File: config.mk
export PLATFORM = ihp-sg13g2
export DESIGN_NAME = calc_arbiter_flat
export DESIGN_NICKNAME = d
export VERILOG_FILES = /design/src/rtl/calc_pkg.sv /design/src/rtl/calc_arbiter_if.sv /design/src/rtl/rr_arbiter2.sv /design/src/rtl/calc_arbiter.sv /design/src/flat_wrapper.sv
export SDC_FILE = /design/constraint.sdc
export NUM_CORES = 1
export LEC_CHECK = 0
export CAP_MARGIN = 20
export CORE_MARGIN = 20
export CORE_UTILIZATION = 49
export DETAILED_ROUTE_END_ITERATION = 10
export DONT_BUFFER_PORTS = 1
export PLACE_DENSITY = 0.77
export SETUP_SLACK_MARGIN = 0.05
export SYNTH_ARGS = -nofsm -noshare
export SYNTH_HDL_FRONTEND = slang
export SYNTH_SLANG_ARGS = --single-unit
export TNS_END_PERCENT = 1
File: constraint.sdc
create_clock -name Clock -period 2.4 [get_ports Clock]
set_input_delay 0.12 -clock Clock [delete_from_list [all_inputs] [get_ports Clock]]
set_output_delay 0.12 -clock Clock [all_outputs]
set_load 0.02 [all_outputs]
File: src/rtl/calc_pkg.sv
// Shared definitions for the calculator-unit scheduler.
//   OP_*   : opcode encodings presented on ReqOp/UOp
//   CA_*   : scheduler state encoding
package calc_pkg;

  localparam logic [1:0] OP_ADD = 2'b00;
  localparam logic [1:0] OP_SUB = 2'b01;
  localparam logic [1:0] OP_MUL = 2'b10;
  localparam logic [1:0] OP_DIV = 2'b11;

  typedef enum logic [1:0] {
    CA_IDLE  = 2'd0,
    CA_ISSUE = 2'd1,
    CA_WAIT  = 2'd2,
    CA_RESP  = 2'd3
  } ca_state_e;

endpackage

File: src/rtl/calc_arbiter_if.sv
// Bundle of requester-side and unit-side signals around the scheduler.
//   slave  : scheduler view (takes requests and unit results, drives grants,
//            responses and unit commands)
//   master : environment view (requesters plus arithmetic unit)
interface calc_arbiter_if #(
  parameter int unsigned W = 11
);

  logic         ReqValid0, ReqValid1;
  logic         ReqReady0, ReqReady1;
  logic [1:0]   ReqOp0,    ReqOp1;
  logic [W-1:0] ReqA0,     ReqA1;
  logic [W-1:0] ReqB0,     ReqB1;

  logic         RspValid0, RspValid1;
  logic [W-1:0] RspResult;
  logic         RspOvf;

  logic         UStart;
  logic [1:0]   UOp;
  logic [W-1:0] UA, UB;
  logic         UDone;
  logic [W-1:0] UResult;
  logic         UOvf;
  logic         UAbort;

  modport slave (
    input  ReqValid0, ReqValid1, ReqOp0, ReqOp1, ReqA0, ReqA1, ReqB0, ReqB1,
    output ReqReady0, ReqReady1,
    output RspValid0, RspValid1, RspResult, RspOvf,
    output UStart, UOp, UA, UB, UAbort,
    input  UDone, UResult, UOvf
  );

  modport master (
    output ReqValid0, ReqValid1, ReqOp0, ReqOp1, ReqA0, ReqA1, ReqB0, ReqB1,
    input  ReqReady0, ReqReady1,
    input  RspValid0, RspValid1, RspResult, RspOvf,
    input  UStart, UOp, UA, UB, UAbort,
    output UDone, UResult, UOvf
  );

endinterface

File: src/rtl/rr_arbiter2.sv
// Two-way round-robin grant, purely combinational.
//   req   : request vector
//   ptr   : preferred requester when both request
//   gnt   : one-hot grant (zero when nobody requests)
//   owner : index of the granted requester
module rr_arbiter2 (
  input  logic [1:0] req,
  input  logic       ptr,
  output logic [1:0] gnt,
  output logic       owner
);

  always_comb begin
    owner = 1'b0;
    gnt   = 2'b00;
    case (req)
      2'b01:   owner = 1'b0;
      2'b10:   owner = 1'b1;
      2'b11:   owner = ptr;
      default: owner = 1'b0;
    endcase
    if (req != 2'b00) begin
      gnt = owner ? 2'b10 : 2'b01;
    end
  end

endmodule

File: src/rtl/calc_arbiter.sv
// Shares one multi-cycle arithmetic unit between two requesters: round-robin
// grant, start/done handshake with the unit, completion timeout with abort,
// and routing of result/overflow back to the owning requester.
//   Clock, Clear : clock and asynchronous active-high reset
//   bus          : requester handshakes, response pulses, unit command/result
module calc_arbiter
  import calc_pkg::*;
#(
  parameter int unsigned W   = 11,
  parameter int unsigned TMO = 2048
) (
  input  logic          Clock,
  input  logic          Clear,
  calc_arbiter_if.slave bus
);

  localparam int unsigned TW = $clog2(TMO + 1);

  ca_state_e    state;
  logic         ptr;
  logic         owner_q;
  logic [1:0]   op_q;
  logic [W-1:0] a_q, b_q;
  logic [W-1:0] res_q;
  logic         ovf_q;
  logic [TW-1:0] timer;
  logic         ustart_q;
  logic [1:0]   rsp_q;

  logic [1:0]   gnt;
  logic         win;
  logic         timeout_c;

  rr_arbiter2 u_rr (
    .req   ({bus.ReqValid1, bus.ReqValid0}),
    .ptr   (ptr),
    .gnt   (gnt),
    .owner (win)
  );

  // Abort fires in the last WAIT cycle only when the unit is not finishing now
  assign timeout_c = (state == CA_WAIT) && !bus.UDone && (timer == TW'(1));

  // Grants and abort are combinational; gate with Clear so outputs read 0 in reset
  assign bus.ReqReady0 = !Clear && (state == CA_IDLE) && gnt[0];
  assign bus.ReqReady1 = !Clear && (state == CA_IDLE) && gnt[1];
  assign bus.UAbort    = !Clear && timeout_c;

  assign bus.UStart    = ustart_q;
  assign bus.UOp       = op_q;
  assign bus.UA        = a_q;
  assign bus.UB        = b_q;
  assign bus.RspValid0 = rsp_q[0];
  assign bus.RspValid1 = rsp_q[1];
  assign bus.RspResult = res_q;
  assign bus.RspOvf    = ovf_q;

  // Scheduler FSM with capture, timer and result registers
  always_ff @(posedge Clock or posedge Clear) begin
    if (Clear) begin
      state    <= CA_IDLE;
      ptr      <= 1'b0;
      owner_q  <= 1'b0;
      op_q     <= 2'b00;
      a_q      <= '0;
      b_q      <= '0;
      res_q    <= '0;
      ovf_q    <= 1'b0;
      timer    <= '0;
      ustart_q <= 1'b0;
      rsp_q    <= 2'b00;
    end else begin
      ustart_q <= 1'b0;
      rsp_q    <= 2'b00;
      case (state)
        CA_IDLE: begin
          if (gnt != 2'b00) begin
            owner_q  <= win;
            op_q     <= win ? bus.ReqOp1 : bus.ReqOp0;
            a_q      <= win ? bus.ReqA1  : bus.ReqA0;
            b_q      <= win ? bus.ReqB1  : bus.ReqB0;
            ustart_q <= 1'b1;
            state    <= CA_ISSUE;
          end
        end
        CA_ISSUE: begin
          timer <= TW'(TMO);
          state <= CA_WAIT;
        end
        CA_WAIT: begin
          if (bus.UDone) begin
            res_q <= bus.UResult;
            ovf_q <= bus.UOvf;
            rsp_q <= owner_q ? 2'b10 : 2'b01;
            state <= CA_RESP;
          end else if (timer == TW'(1)) begin
            res_q <= '0;
            ovf_q <= 1'b1;
            rsp_q <= owner_q ? 2'b10 : 2'b01;
            state <= CA_RESP;
          end else begin
            timer <= timer - TW'(1);
          end
        end
        CA_RESP: begin
          ptr   <= ~owner_q;
          state <= CA_IDLE;
        end
        default: state <= CA_IDLE;
      endcase
    end
  end

endmodule

File: src/flat_wrapper.sv
// flat-port wrapper written by rule: the top's interface ports become plain ports
module calc_arbiter_flat import calc_pkg::*;
#(
  parameter int unsigned W   = 11,
  parameter int unsigned TMO = 2048
)
  (Clock, Clear, bus_ReqValid0, bus_ReqValid1, bus_ReqOp0, bus_ReqOp1, bus_ReqA0, bus_ReqA1, bus_ReqB0, bus_ReqB1, bus_ReqReady0, bus_ReqReady1, bus_RspValid0, bus_RspValid1, bus_RspResult, bus_RspOvf, bus_UStart, bus_UOp, bus_UA, bus_UB, bus_UAbort, bus_UDone, bus_UResult, bus_UOvf);
  calc_arbiter_if #(.W(W)) bus_i ();
  input  logic Clock;
  input  logic Clear;
  input wire logic [$bits(bus_i.ReqValid0)-1:0] bus_ReqValid0;
  input wire logic [$bits(bus_i.ReqValid1)-1:0] bus_ReqValid1;
  input wire logic [$bits(bus_i.ReqOp0)-1:0] bus_ReqOp0;
  input wire logic [$bits(bus_i.ReqOp1)-1:0] bus_ReqOp1;
  input wire logic [$bits(bus_i.ReqA0)-1:0] bus_ReqA0;
  input wire logic [$bits(bus_i.ReqA1)-1:0] bus_ReqA1;
  input wire logic [$bits(bus_i.ReqB0)-1:0] bus_ReqB0;
  input wire logic [$bits(bus_i.ReqB1)-1:0] bus_ReqB1;
  output wire logic [$bits(bus_i.ReqReady0)-1:0] bus_ReqReady0;
  output wire logic [$bits(bus_i.ReqReady1)-1:0] bus_ReqReady1;
  output wire logic [$bits(bus_i.RspValid0)-1:0] bus_RspValid0;
  output wire logic [$bits(bus_i.RspValid1)-1:0] bus_RspValid1;
  output wire logic [$bits(bus_i.RspResult)-1:0] bus_RspResult;
  output wire logic [$bits(bus_i.RspOvf)-1:0] bus_RspOvf;
  output wire logic [$bits(bus_i.UStart)-1:0] bus_UStart;
  output wire logic [$bits(bus_i.UOp)-1:0] bus_UOp;
  output wire logic [$bits(bus_i.UA)-1:0] bus_UA;
  output wire logic [$bits(bus_i.UB)-1:0] bus_UB;
  output wire logic [$bits(bus_i.UAbort)-1:0] bus_UAbort;
  input wire logic [$bits(bus_i.UDone)-1:0] bus_UDone;
  input wire logic [$bits(bus_i.UResult)-1:0] bus_UResult;
  input wire logic [$bits(bus_i.UOvf)-1:0] bus_UOvf;
  assign bus_i.ReqValid0 = bus_ReqValid0;
  assign bus_i.ReqValid1 = bus_ReqValid1;
  assign bus_i.ReqOp0 = bus_ReqOp0;
  assign bus_i.ReqOp1 = bus_ReqOp1;
  assign bus_i.ReqA0 = bus_ReqA0;
  assign bus_i.ReqA1 = bus_ReqA1;
  assign bus_i.ReqB0 = bus_ReqB0;
  assign bus_i.ReqB1 = bus_ReqB1;
  assign bus_ReqReady0 = bus_i.ReqReady0;
  assign bus_ReqReady1 = bus_i.ReqReady1;
  assign bus_RspValid0 = bus_i.RspValid0;
  assign bus_RspValid1 = bus_i.RspValid1;
  assign bus_RspResult = bus_i.RspResult;
  assign bus_RspOvf = bus_i.RspOvf;
  assign bus_UStart = bus_i.UStart;
  assign bus_UOp = bus_i.UOp;
  assign bus_UA = bus_i.UA;
  assign bus_UB = bus_i.UB;
  assign bus_UAbort = bus_i.UAbort;
  assign bus_i.UDone = bus_UDone;
  assign bus_i.UResult = bus_UResult;
  assign bus_i.UOvf = bus_UOvf;
  calc_arbiter #(.W(W), .TMO(TMO)) u_core (.Clock(Clock), .Clear(Clear), .bus(bus_i));
endmodule
Word-level counts from Yosys, hierarchy flattened. Index checks and enable logic that the tools add are counted.

Bits in registers: 55. Bits of input ports: 65. Logic and storage cells: 63.

$add $sub $neg: 1. Eq/ne operators: 10. Muxes and demuxes: 23. Bitwise gates (word level): 1. Reduce and logical (&&, ||, !) cells: 17.

Operators by type and width (number): 11-bit 2-to-1 mux (4); 12-bit 2-to-1 mux (2); 12-bit one-hot mux with 2 select lines (1); 2-bit 2-to-1 mux (10); 12-bit by 1-bit == test with 1-bit output (second input constant) (1); 12-bit by 1-bit subtractor with 12-bit output (second input constant) (1); 2-bit == test (second input constant) (4); 2-bit one-hot mux with 4 select lines (1); 2-bit nonzero test (4); 1-bit logical AND (6); 2-bit inequality test (second input constant) (3); 2-bit AND reduction (3); 1-bit 2-to-1 mux (4); 3-bit inequality test (second input constant) (1); 3-bit AND reduction (1); 2-bit by 1-bit == test with 1-bit output (second input constant) (1); 1-bit zero test (2); 2-bit zero test (1); 1-bit one-hot mux with 2 select lines (1); 1-bit inverter (1).

Depth between registers and ports, before layout. Gate-level depths: netlist (run 1).

Depth after elaboration: 7. Depth in mapped cells: 7. Depth with buffers taken out: 5.

By module. From an unflattened synthesis (run 1), not the netlist that was laid out.

Cells, all modules: 292. Area total of the unflattened synthesis: 4793.6 um^2.

Modules (own cells, without submodules): calc_arbiter (instances 1, cells an instance 287, area each 4753.7 um^2, sequential area each 2694.4 um^2); rr_arbiter2 (instances 1, cells an instance 5, area each 39.9 um^2, sequential area each 0.0 um^2).

Worst setup path after synthesis (run 1). OpenSTA, ideal clock, no wires.

Kind: input port to output port. Start point: input Clear. End point: output bus_ReqReady0. Arrival: 1.230 ns. Slack: 1.050 ns. Cell stages on the path: 2. Path through: inv_1 -> and2_1.

Longest elaborated chain between the ends: 3.

RTL lines: start: declaration (line flat_wrapper.sv:10) `input logic Clear;`; 1-bit zero test (line calc_arbiter.sv:45) `assign bus.ReqReady0 = !Clear && (state == CA_IDLE) && gnt[0];`; 1-bit logical AND (2 in a row) (line calc_arbiter.sv:45); end: declaration (line flat_wrapper.sv:19) `output wire logic [$bits(bus_i.ReqReady0)-1:0] bus_ReqReady0;`.

No other way between the ends.

Final worst setup path (run 1).
Start point: register u_core.state[1]. End point: output bus_ReqReady0.

Longest elaborated chain between the ends: 3.

RTL lines: start: declaration (line calc_arbiter.sv:19) `ca_state_e state;`; start signal: assignment (line calc_arbiter.sv:61) `state <= CA_IDLE;`; start signal: assignment (line calc_arbiter.sv:83) `state <= CA_ISSUE;`; start signal: assignment (line calc_arbiter.sv:88) `state <= CA_WAIT;`; 2-bit zero test (line calc_arbiter.sv:45); 1-bit logical AND (2 in a row) (line calc_arbiter.sv:45).

No other way between the ends.

==> results.yml, run 1 <==
yosys:
  synth_cell_type_count: 25
  ys_ff_latch: 55
  synth_ff_type: "dfrbpq_1"
  synth_top_area_share_pct: 59.7
  yosysWarnings: 1
  synth_area_sq_um: 4510
  syn_area_per_cell_sq_um: 17.8
  synth.area.top_cells: "dfrbpq_1 60%, o21ai_1 7.0%, a22oi_1 6.0%, a21o_1 5.9%, inv_1 3.9%"
  synthCells: 254
  yosys.area.top_type: "dfrbpq_1"
  synth-seq-area-share_pct: 59.7
  syn_nets: 319
run_status:
  outcome: "finished clean"
die:
  row_count: 24
  dieWidth_um: 136
  tap_cells: 0
  dieArea_sq_um: 18500
  die_y_um: 136
  core_area_sq_um: 8670
  start_util_pct: 52.1
  ioPinCount: 107
placement:
  place_hpwl_um: 7060
  port_buffers: 0
  place.gp.congestion: 0.598
grt:
  grt_pass1_vias: 1936
  overflow: 0
  grt_usage_pct: 6.42
  grt_start_max_net_pins: 9
  antenna_found_initial: 0
  grt_pass1_wl_um: 12700
finish:
  drive_gt1_share_pct: 4.69
  antenna_cells: 0
  fin_nets: 343
  final_common_cell: "dfrbpq_1"
  final_cell_mix: "55 x dfrbpq_1, 35 x o21ai_1, 33 x inv_1"
  syn2layout_area_growth_pct: 5.35
sta:
  final.setup_skew_ns: 0.00392
  fmax_ghz: 0.725
  worst_pin_slew_ns: 0.484
  rsz0062_at_grt: "false"
  timing.setup.tns_ns: 0
  period_needed_ns: 1.38
  final_max_slew_viol_count: 0
  min_period_over_period_pct: 57.4
  finalHoldViolCount: 0
  drv_fanout: 0
  final-setup-viol-count: 0
  maxSlewHeadroom_pct: 80.7
  finalHoldWorstSlack_ns: 0.0225
cts:
  cts_buffers: 9
  clockBufferDepth: 2
  clock_latency_ns: 0.23
  clk_pin_slew_ns: 0.05
  h-tree-depth: 3
  cts_root_buffer: "buf_4"
  numClockSinks: 55
  cts_tree: "done"
  postCtsSetupBuffers: 0
detailed_routing:
  dr.pass1.iters: 4
  viasPerCell: 6.41
  vias: 1776
  routed_wl_um: 8580
  routedWlPerCell_um: 31.0
  first_iter_violations: 109
  wl_metal4_um: 94
  wl_metal3_um: 4310
  drc: 0
  postRouteAntennaNets: 0
  metal2_length_um: 4170
power_and_ir_drop:
  vdd.ir_drop.worst_v: 0.00629
  p_leak_nw: 268
  cellPowerDensity_nw_per_um2: 660
  power.total_mw: 3.14
setup_path:
  r2r_setup_slack_ns: 1.08
  worstPathCellList: "nor2_1, o21ai_1, nor2b_1, buf_1, and2_1"
  slowest_delay_ns: 0.24
  crit_path_max_fanout: 8
  worst_path_max_delay_cell: "dfrbpq_1"
  cp-end-kind: "output port"
  cp.required_ns: 2.28
  worstSetupPathType: "reg2out"
  arrival_ns: 1.26
  cp-start-kind: "flop"
min_path:
  hold_class: "in2reg"
job:
  cap_violations: 0
registers in the layout (all words and copies together) (netlist names):
| name | flops |
|---|---|
| u_core.timer | 12 |
| u_core.bus.RspResult | 11 |
| u_core.bus.UA | 11 |
| u_core.bus.UB | 11 |
| u_core.bus.UOp | 2 |
| u_core.rsp_q | 2 |
| u_core.state | 2 |
| u_core.bus.RspOvf | 1 |
| u_core.bus.UStart | 1 |
| u_core.owner_q | 1 |
| u_core.ptr | 1 |
cells by family after synthesis:
logic type | share of synthesized area (%)
XOR/XNOR | 0.322
AO/OA/AOI/OAI | 20.8
flip-flops | 59.7
buffers and inverters | 6.15
AND/OR/NAND/NOR | 13.0
worst paths after layout:
check | to | cells after the start | start
max reg2reg | u_core.bus.UB[5] | 7 | u_core.state[1]
min reg2reg | u_core.rsp_q[0] | 1 | u_core.owner_q
max in group asynchronous | u_core.bus.UB[10] | 3 | Clear
max | bus_ReqReady0 | 5 | u_core.state[1]
min in group asynchronous | u_core.timer[10] | 1 | Clear
min | u_core.bus.UA[8] | 2 | bus_ReqA1[8]
cell type report:
cell class,instances,area (sq um)
Sequential cell,55,2690
Clock buffer,9,131
Clock inverter,1,5.44
Multi-Input combinational cell,155,1540
Inverter,32,174
Fill cell,467,3910
Timing Repair Buffer,25,209
through the flow:
stage	area [sq um]	std cells	utilization (%)	setup slack, ns
2_1_floorplan	4510	254	-	1.05
3_3_place_gp	4570	264	52.7	1.13
3_5_place_dp	4570	264	52.7	1.09
4_1_cts	4720	275	54.5	1.00
5_1_grt	4750	277	54.9	0.896
6_report	4750	277	54.9	1.02
critical path: cells and delay by family, from the launching register on:
| family | cells | cell delay [ns] |
|---|---|---|
| buffers and inverters | 1 | 0.20 |
| and+or+nand+nor | 3 | 0.48 |
| DFF | 1 | 0.24 |
| AOI/OAI and AO/OA | 1 | 0.12 |
routing by layer:
metal | GRT usage (%) | part of all wire, % | vias to the layer above
Metal1 | - | - | 958
Metal3 | 11.9 | 50 | 24
Metal5 | 0 | 0 | -
Metal2 | 13.9 | 49 | 794
Metal4 | 0 | 1.1 | 0
cell usage after synthesis (2+ instances only):
master     n
inv_1     32
nand3_1    4
nor2b_1    2
nand2_1   12
or2_1      5
buf_1      6
and2_1    16
a21oi_1    9
nor2_1    10
nor3_2     2
a22oi_1   25
o21ai_1   35
a21o_1    21
buf_2      5
nand2b_1   4
dfrbpq_1  55
nor4_1     3
power breakdown:
group          internal (mW)  switching [mW]
Combinational          0.285           0.368
Clock                  0.139           0.177
Sequential              1.80           0.371
what timing repair did:
| action | CTS | global route |
|---|---|---|
| hold buffers | 1 | 2 |
| gates resized for setup | 0 | 0 |
| hold endpoints to repair | 1 | 2 |
Power figures use the tool's default switching activity.
==> inputs of run 2 (changes only) <==
==> constraint.sdc (replaced) <==
create_clock -name Clock -period 1.4 [get_ports Clock]
set_input_delay 0.07 -clock Clock [delete_from_list [all_inputs] [get_ports Clock]]
set_output_delay 0.07 -clock Clock [all_outputs]
set_load 0.02 [all_outputs]
==> results.yml, run 2 (synthesized netlist as in run 1, its figures left out) <==
setup_path:
  slowest_delay_ns: 0.29
  crit_top_cell: "buf_4"
  crit_path_max_fanout: 8
  arrival_ns: 1.38
  worstPathCellList: "nor2_1, nand3_1, buf_4, nor2_2, o21ai_1, buf_4, buf_1, nand2_1"
  cp.required_ns: 1.53
  cp-start-kind: "flop"
  worstSetupPathType: "reg2reg"
  worst_path_max_delay_cell: "o21ai_1"
  cp-end-kind: "flop"
grt:
  antenna_found_initial: 0
  overflow: 0
  grt_pass1_vias: 2251
  grt_start_max_net_pins: 9
  grt_pass1_wl_um: 16100
  grt_usage_pct: 8.16
sta:
  finalHoldViolCount: 0
  fmax_ghz: 0.801
  rsz0062_at_grt: "false"
  maxSlewHeadroom_pct: 86.2
  timing.setup.tns_ns: 0
  worst_pin_slew_ns: 0.345
  period_needed_ns: 1.25
  min_period_over_period_pct: 89.2
  final-setup-viol-count: 0
  final.setup_skew_ns: 0.00706
  final_max_slew_viol_count: 0
  layout_setup_ws_ns: 0.152
  drv_fanout: 0
power_and_ir_drop:
  cellPowerDensity_nw_per_um2: 982
  power.total_mw: 5.70
  power_frac_clock_pct: 9.7
  p_int_mw: 3.98
  p_leak_nw: 232
  pwr-share-comb_pct: 24.7
  p_sw_mw: 1.71
  power_frac_seq_pct: 65.6
  vdd.ir_drop.worst_v: 0.00958
  p_sw_share_pct: 30.0
finish:
  syn2layout_area_growth_pct: 28.6
  antenna_cells: 0
  fin_nets: 410
  largest_reg_flops: 12
  final_cell_mix: "59 x dlygate4sd3_1, 53 x dfrbpq_1, 35 x o21ai_1"
  n_fill_cell: 373
  drive_gt1_share_pct: 6.98
  fin_cells: 344
  final_common_cell: "dlygate4sd3_1"
  regMostFlops: "u_core.timer"
  fin_util_pct: 67.0
die:
  dieWidth_um: 136
  start_util_pct: 52.1
  core_area_sq_um: 8670
  die_y_um: 136
  dieArea_sq_um: 18500
  ioPinCount: 107
  row_count: 24
  tap_cells: 0
cts:
  numClockSinks: 55
  clockBufferDepth: 2
  cts_buffers: 9
  clock_latency_ns: 0.24
  h-tree-depth: 3
  clk_pin_slew_ns: 0.05
  cts_root_buffer: "buf_4"
  cts_tree: "done"
detailed_routing:
  dr.pass1.iters: 4
  vias: 2242
  wl_metal3_um: 5000
  viasPerCell: 6.52
  drc: 0
  postRouteAntennaNets: 0
  routed_wl_um: 11200
  routedWlPerCell_um: 32.5
  highest_layer: "Metal5"
  first_iter_violations: 128
  metal2_length_um: 5790
  wl_metal4_um: 369
job:
  cap_violations: 0
placement:
  place.gp.congestion: 0.599
  place_inst: 270
  dpl_worst_slack_ns: 0.171
  place_hpwl_um: 6910
  port_buffers: 0
run_status:
  outcome: "finished clean"
min_path:
  hold_class: "in2reg"
run 2: power by group through the flow:
stage,sequential (mW),combinational (mW),clock [mW]
2_1_floorplan,3.61,0.935,0
3_3_place_gp,3.76,1.12,0
3_5_place_dp,3.77,1.16,0
4_1_cts,3.74,1.28,0.561
5_1_grt,3.80,1.55,0.607
6_report,3.73,1.41,0.555
run 2: worst paths after layout:
kind,slack (ns),depth (start not counted),from,end
max in group asynchronous,0.84,3,Clear,u_core.bus.RspResult[5]
max,0.15,8,u_core.timer[4],u_core.state[0]
min,0.03,2,bus_ReqB0[7],u_core.bus.UB[7]
min reg2reg,0.28,1,u_core.owner_q,u_core.rsp_q[0]
max reg2reg,0.15,8,u_core.timer[4],u_core.state[0]
min in group asynchronous,0.20,2,Clear,u_core.bus.UB[8]
run 2: what timing repair did:
action / CTS / global route
endpoints found under the hold margin: 37 / 3
hold buffers: 57 / 3
resized for setup: 0 / 6
setup buffers: 0 / 4
endpoints found under the setup margin: 0 / 7
run 2: area by class of cell:
class / count / area [sq um] / area share [%]
sequential: 55 / 2700 / 46.5
multi-input combinational: 155 / 1540 / 26.6
timing repair buffer: 92 / 1250 / 21.5
inverter: 32 / 176 / 3.03
clock buffer: 9 / 131 / 2.25
clock inverter: 1 / 5.44 / 0.0938
run 2: critical path: cells and delay by family (launching register included):
kind,cells,cell delay (ns)
buffers and inverters,3,0.41
flip-flops,1,0.23
AND/OR/NAND/NOR,4,0.22
AO/OA/AOI/OAI,1,0.29
run 2: metal layers:
metal | track usage (%) | vias to the layer above
Metal5 | 0 | -
Metal4 | 0 | 2
Metal3 | 12.9 | 71
Metal2 | 20.6 | 1076
Metal1 | - | 1093
run 2: per-stage QoR:
step / hold slack (ns) / cell area [sq um]
after floorplan: 0.167 / 4510
after global placement: 0.171 / 4640
after detailed placement: 0.186 / 4640
after CTS: 0.00149 / 5710
after global routing: 0.00655 / 5800
final: 0.0255 / 5800
==> inputs of run 3 (changes only) <==
--- a/config.mk
+++ b/config.mk
@@ -7,12 +7,13 @@
 export LEC_CHECK = 0
 export CAP_MARGIN = 20
 export CORE_MARGIN = 20
-export CORE_UTILIZATION = 49
+export CORE_UTILIZATION = 66
 export DETAILED_ROUTE_END_ITERATION = 10
 export DONT_BUFFER_PORTS = 1
-export PLACE_DENSITY = 0.77
+export PLACE_DENSITY = 0.95
 export SETUP_SLACK_MARGIN = 0.05
 export SYNTH_ARGS = -nofsm -noshare
 export SYNTH_HDL_FRONTEND = slang
+export SYNTH_HIERARCHICAL = 1
 export SYNTH_SLANG_ARGS = --single-unit
 export TNS_END_PERCENT = 1
==> constraint.sdc (replaced) <==
create_clock -name Clock -period 1.5 [get_ports Clock]
set_input_delay 0.075 -clock Clock [delete_from_list [all_inputs] [get_ports Clock]]
set_output_delay 0.075 -clock Clock [all_outputs]
set_load 0.02 [all_outputs]
==> results.yml, run 3 <==
run_status:
  outcome: "finished clean"
sta:
  finalHoldViolCount: 0
  min_period_over_period_pct: 95.0
  rsz0062_at_grt: "true"
  worst_pin_slew_ns: 0.319
  final_max_slew_viol_count: 0
  final-setup-viol-count: 0
  maxSlewHeadroom_pct: 87.3
  final.setup_skew_ns: 0.00528
  fmax_ghz: 0.702
  timing.setup.tns_ns: 0
  period_needed_ns: 1.43
  drv_fanout: 0
power_and_ir_drop:
  cellPowerDensity_nw_per_um2: 961
  vdd.ir_drop.worst_v: 0.0151
  p_leak_nw: 122
yosys:
  yosys.area.top_type: "dfrbpq_1"
  synth_ff_type: "dfrbpq_1"
  synth_common_cells: "55 x dfrbpq_1, 50 x a21oi_1, 33 x nor2_1"
  synthCells: 292
  synth_cell_type_count: 27
  synth.area.top_cells: "dfrbpq_1 56%, a21oi_1 9.5%, nor2_1 5.0%, nor2b_1 4.9%, nand2_1 3.2%"
  synth_comb_area_leader: "simple AND/OR/NAND/NOR gates"
  synth_area_sq_um: 4790
  synth_most_common_cell: "dfrbpq_1"
  yosysWarnings: 5
  synth_xor_area_share_pct: 0
  muxShareOfSynthArea_pct: 1.51
  synth_top_area_share_pct: 56.2
  synth-simple-area-share_pct: 21.0
  syn_nets: 357
  ys_ff_latch: 55
  syn_area_per_cell_sq_um: 16.4
  synth_compound_area_share_pct: 16.2
  synth-seq-area-share_pct: 56.2
finish:
  regMostFlops: "u_core/timer"
  final_common_cell: "dfrbpq_1"
  drive_gt1_share_pct: 4.60
  fin_cells: 348
  syn2layout_area_growth_pct: 15.0
  antenna_cells: 0
  area.sequential_sq_um: 2690
  final_cell_mix: "55 x dfrbpq_1, 50 x a21oi_1, 33 x nor2_1"
  multi_input_area_sq_um: 1850
  largest_reg_flops: 12
  fin_nets: 414
  fin_util_pct: 81.7
  n_fill_cell: 221
detailed_routing:
  routedWlPerCell_um: 34.2
  routed_wl_um: 11900
  viasPerCell: 7.13
  drc: 0
  vias: 2482
  postRouteAntennaNets: 0
  dr.pass1.iters: 4
  first_iter_violations: 153
cts:
  cts_buffers: 9
  clk_pin_slew_ns: 0.05
  h-tree-depth: 3
  clock_latency_ns: 0.23
  numClockSinks: 55
  clockBufferDepth: 2
  cts_tree: "done"
  cts_root_buffer: "buf_4"
die:
  ioPinCount: 107
  die_y_um: 125
  row_count: 21
  start_util_pct: 71.1
  core_area_sq_um: 6740
  dieArea_sq_um: 15700
  dieWidth_um: 125
  tap_cells: 0
grt:
  antenna_found_initial: 0
  grt_start_max_net_pins: 9
  overflow: 0
  grt_pass1_wl_um: 17500
  grt_usage_pct: 10.3
  grt_pass1_vias: 2319
setup_path:
  slowest_delay_ns: 0.24
  r2r_setup_slack_ns: 0.07
  crit_path_max_fanout: 8
  arrival_ns: 1.54
  worst_path_max_delay_cell: "dfrbpq_1"
  cp-start-kind: "flop"
  path_delay_family: "simple AND/OR/NAND/NOR gates"
  worstPathCellList: "nor4_1, nand4_1, buf_1, a21oi_1, buf_2, or2_1"
  crit_buf_inv: 2
  cp-end-kind: "flop"
  worstSetupPathType: "reg2reg"
  cp.required_ns: 1.61
placement:
  place.gp.congestion: 0.552
  place_hpwl_um: 8040
  place_inst: 310
  port_buffers: 0
min_path:
  hold_class: "in2reg"
job:
  cap_violations: 0
==> run 3: changes by cell type in the layout (fill, tap and decap cells not counted), moves of 11 or more <==
cell / delta
a22oi_1: -24
dlygate4sd3_1: -32
and2_1: -11
a21o_1: -16
nor2_1: +23
o21ai_1: -19
a21oi_1: +41
nor2b_1: +25
==> run 3: logic make-up after synthesis <==
group / after synthesis
and+or+nand+nor: 115
muxes: 4
AOI/OAI and AO/OA: 79
buffers and inverters: 39
DFF: 55
==> run 3: routing by layer <==
metal	routed length [um]	vias up	track usage (%)
Metal1	-	1147	-
Metal2	6250	1179	28.4
Metal3	4770	154	14.3
Metal4	885	2	0.330
Metal5	4	-	0
==> run 3: repair_timing <==
item,4_1_cts,5_1_grt
endpoints found under the setup margin,1,6
resized for setup,0,2
hold buffers,25,2
hold endpoints to repair,25,2
pin swaps,1,0
setup buffers,1,0
==> run 3: path summary, 6_finish.rpt <==
kind	from	endpoint	depth (start not counted)
hold / removal	bus_ReqA1[3]	u_core/bus.UA[3]	2
max in group asynchronous	Clear	u_core/bus.UB[3]	3
min in group asynchronous	Clear	u_core/timer[11]	1
setup reg to reg	u_core/timer[7]	u_core/state[0]	6
setup / recovery	u_core/timer[7]	u_core/state[0]	6
hold reg to reg	u_core/owner_q	u_core/rsp_q[0]	1
==> run 3: worst register-to-register path, stage by stage (launching register included) <==
cell	delay [ns]
dfrbpq_1	0.24
nor4_1	0.24
nand4_1	0.19
buf_1	0.14
a21oi_1	0.22
buf_2	0.19
or2_1	0.09
==> run 3: final cells by class <==
cell class,instances,share of cell area [%]
inverters,23,2.27
repair buffers,62,12.7
clock buffers,9,2.37
clock inverters,1,0.0987
flip-flops and latches,55,48.9
multi-input cells,198,33.6
==> run 3: where the power goes <==
part	total, mW	switching, mW	internal (mW)
logic	1.24	0.733	0.507
registers	3.53	0.654	2.88
clock network	0.521	0.297	0.224
==> run 3: stage by stage <==
stage          instance area [sq um]  power [mW]  hold slack [ns]  setup WS (ns)
2_1_floorplan                   4790        4.22            0.171          0.254
3_3_place_gp                    4920        4.56            0.174          0.228
3_5_place_dp                    4920        4.65            0.174          0.133
4_1_cts                         5480        5.20       0.00000594         0.0724
5_1_grt                         5510        5.53          0.00650         0.0258
6_report                        5510        5.29           0.0122         0.0748
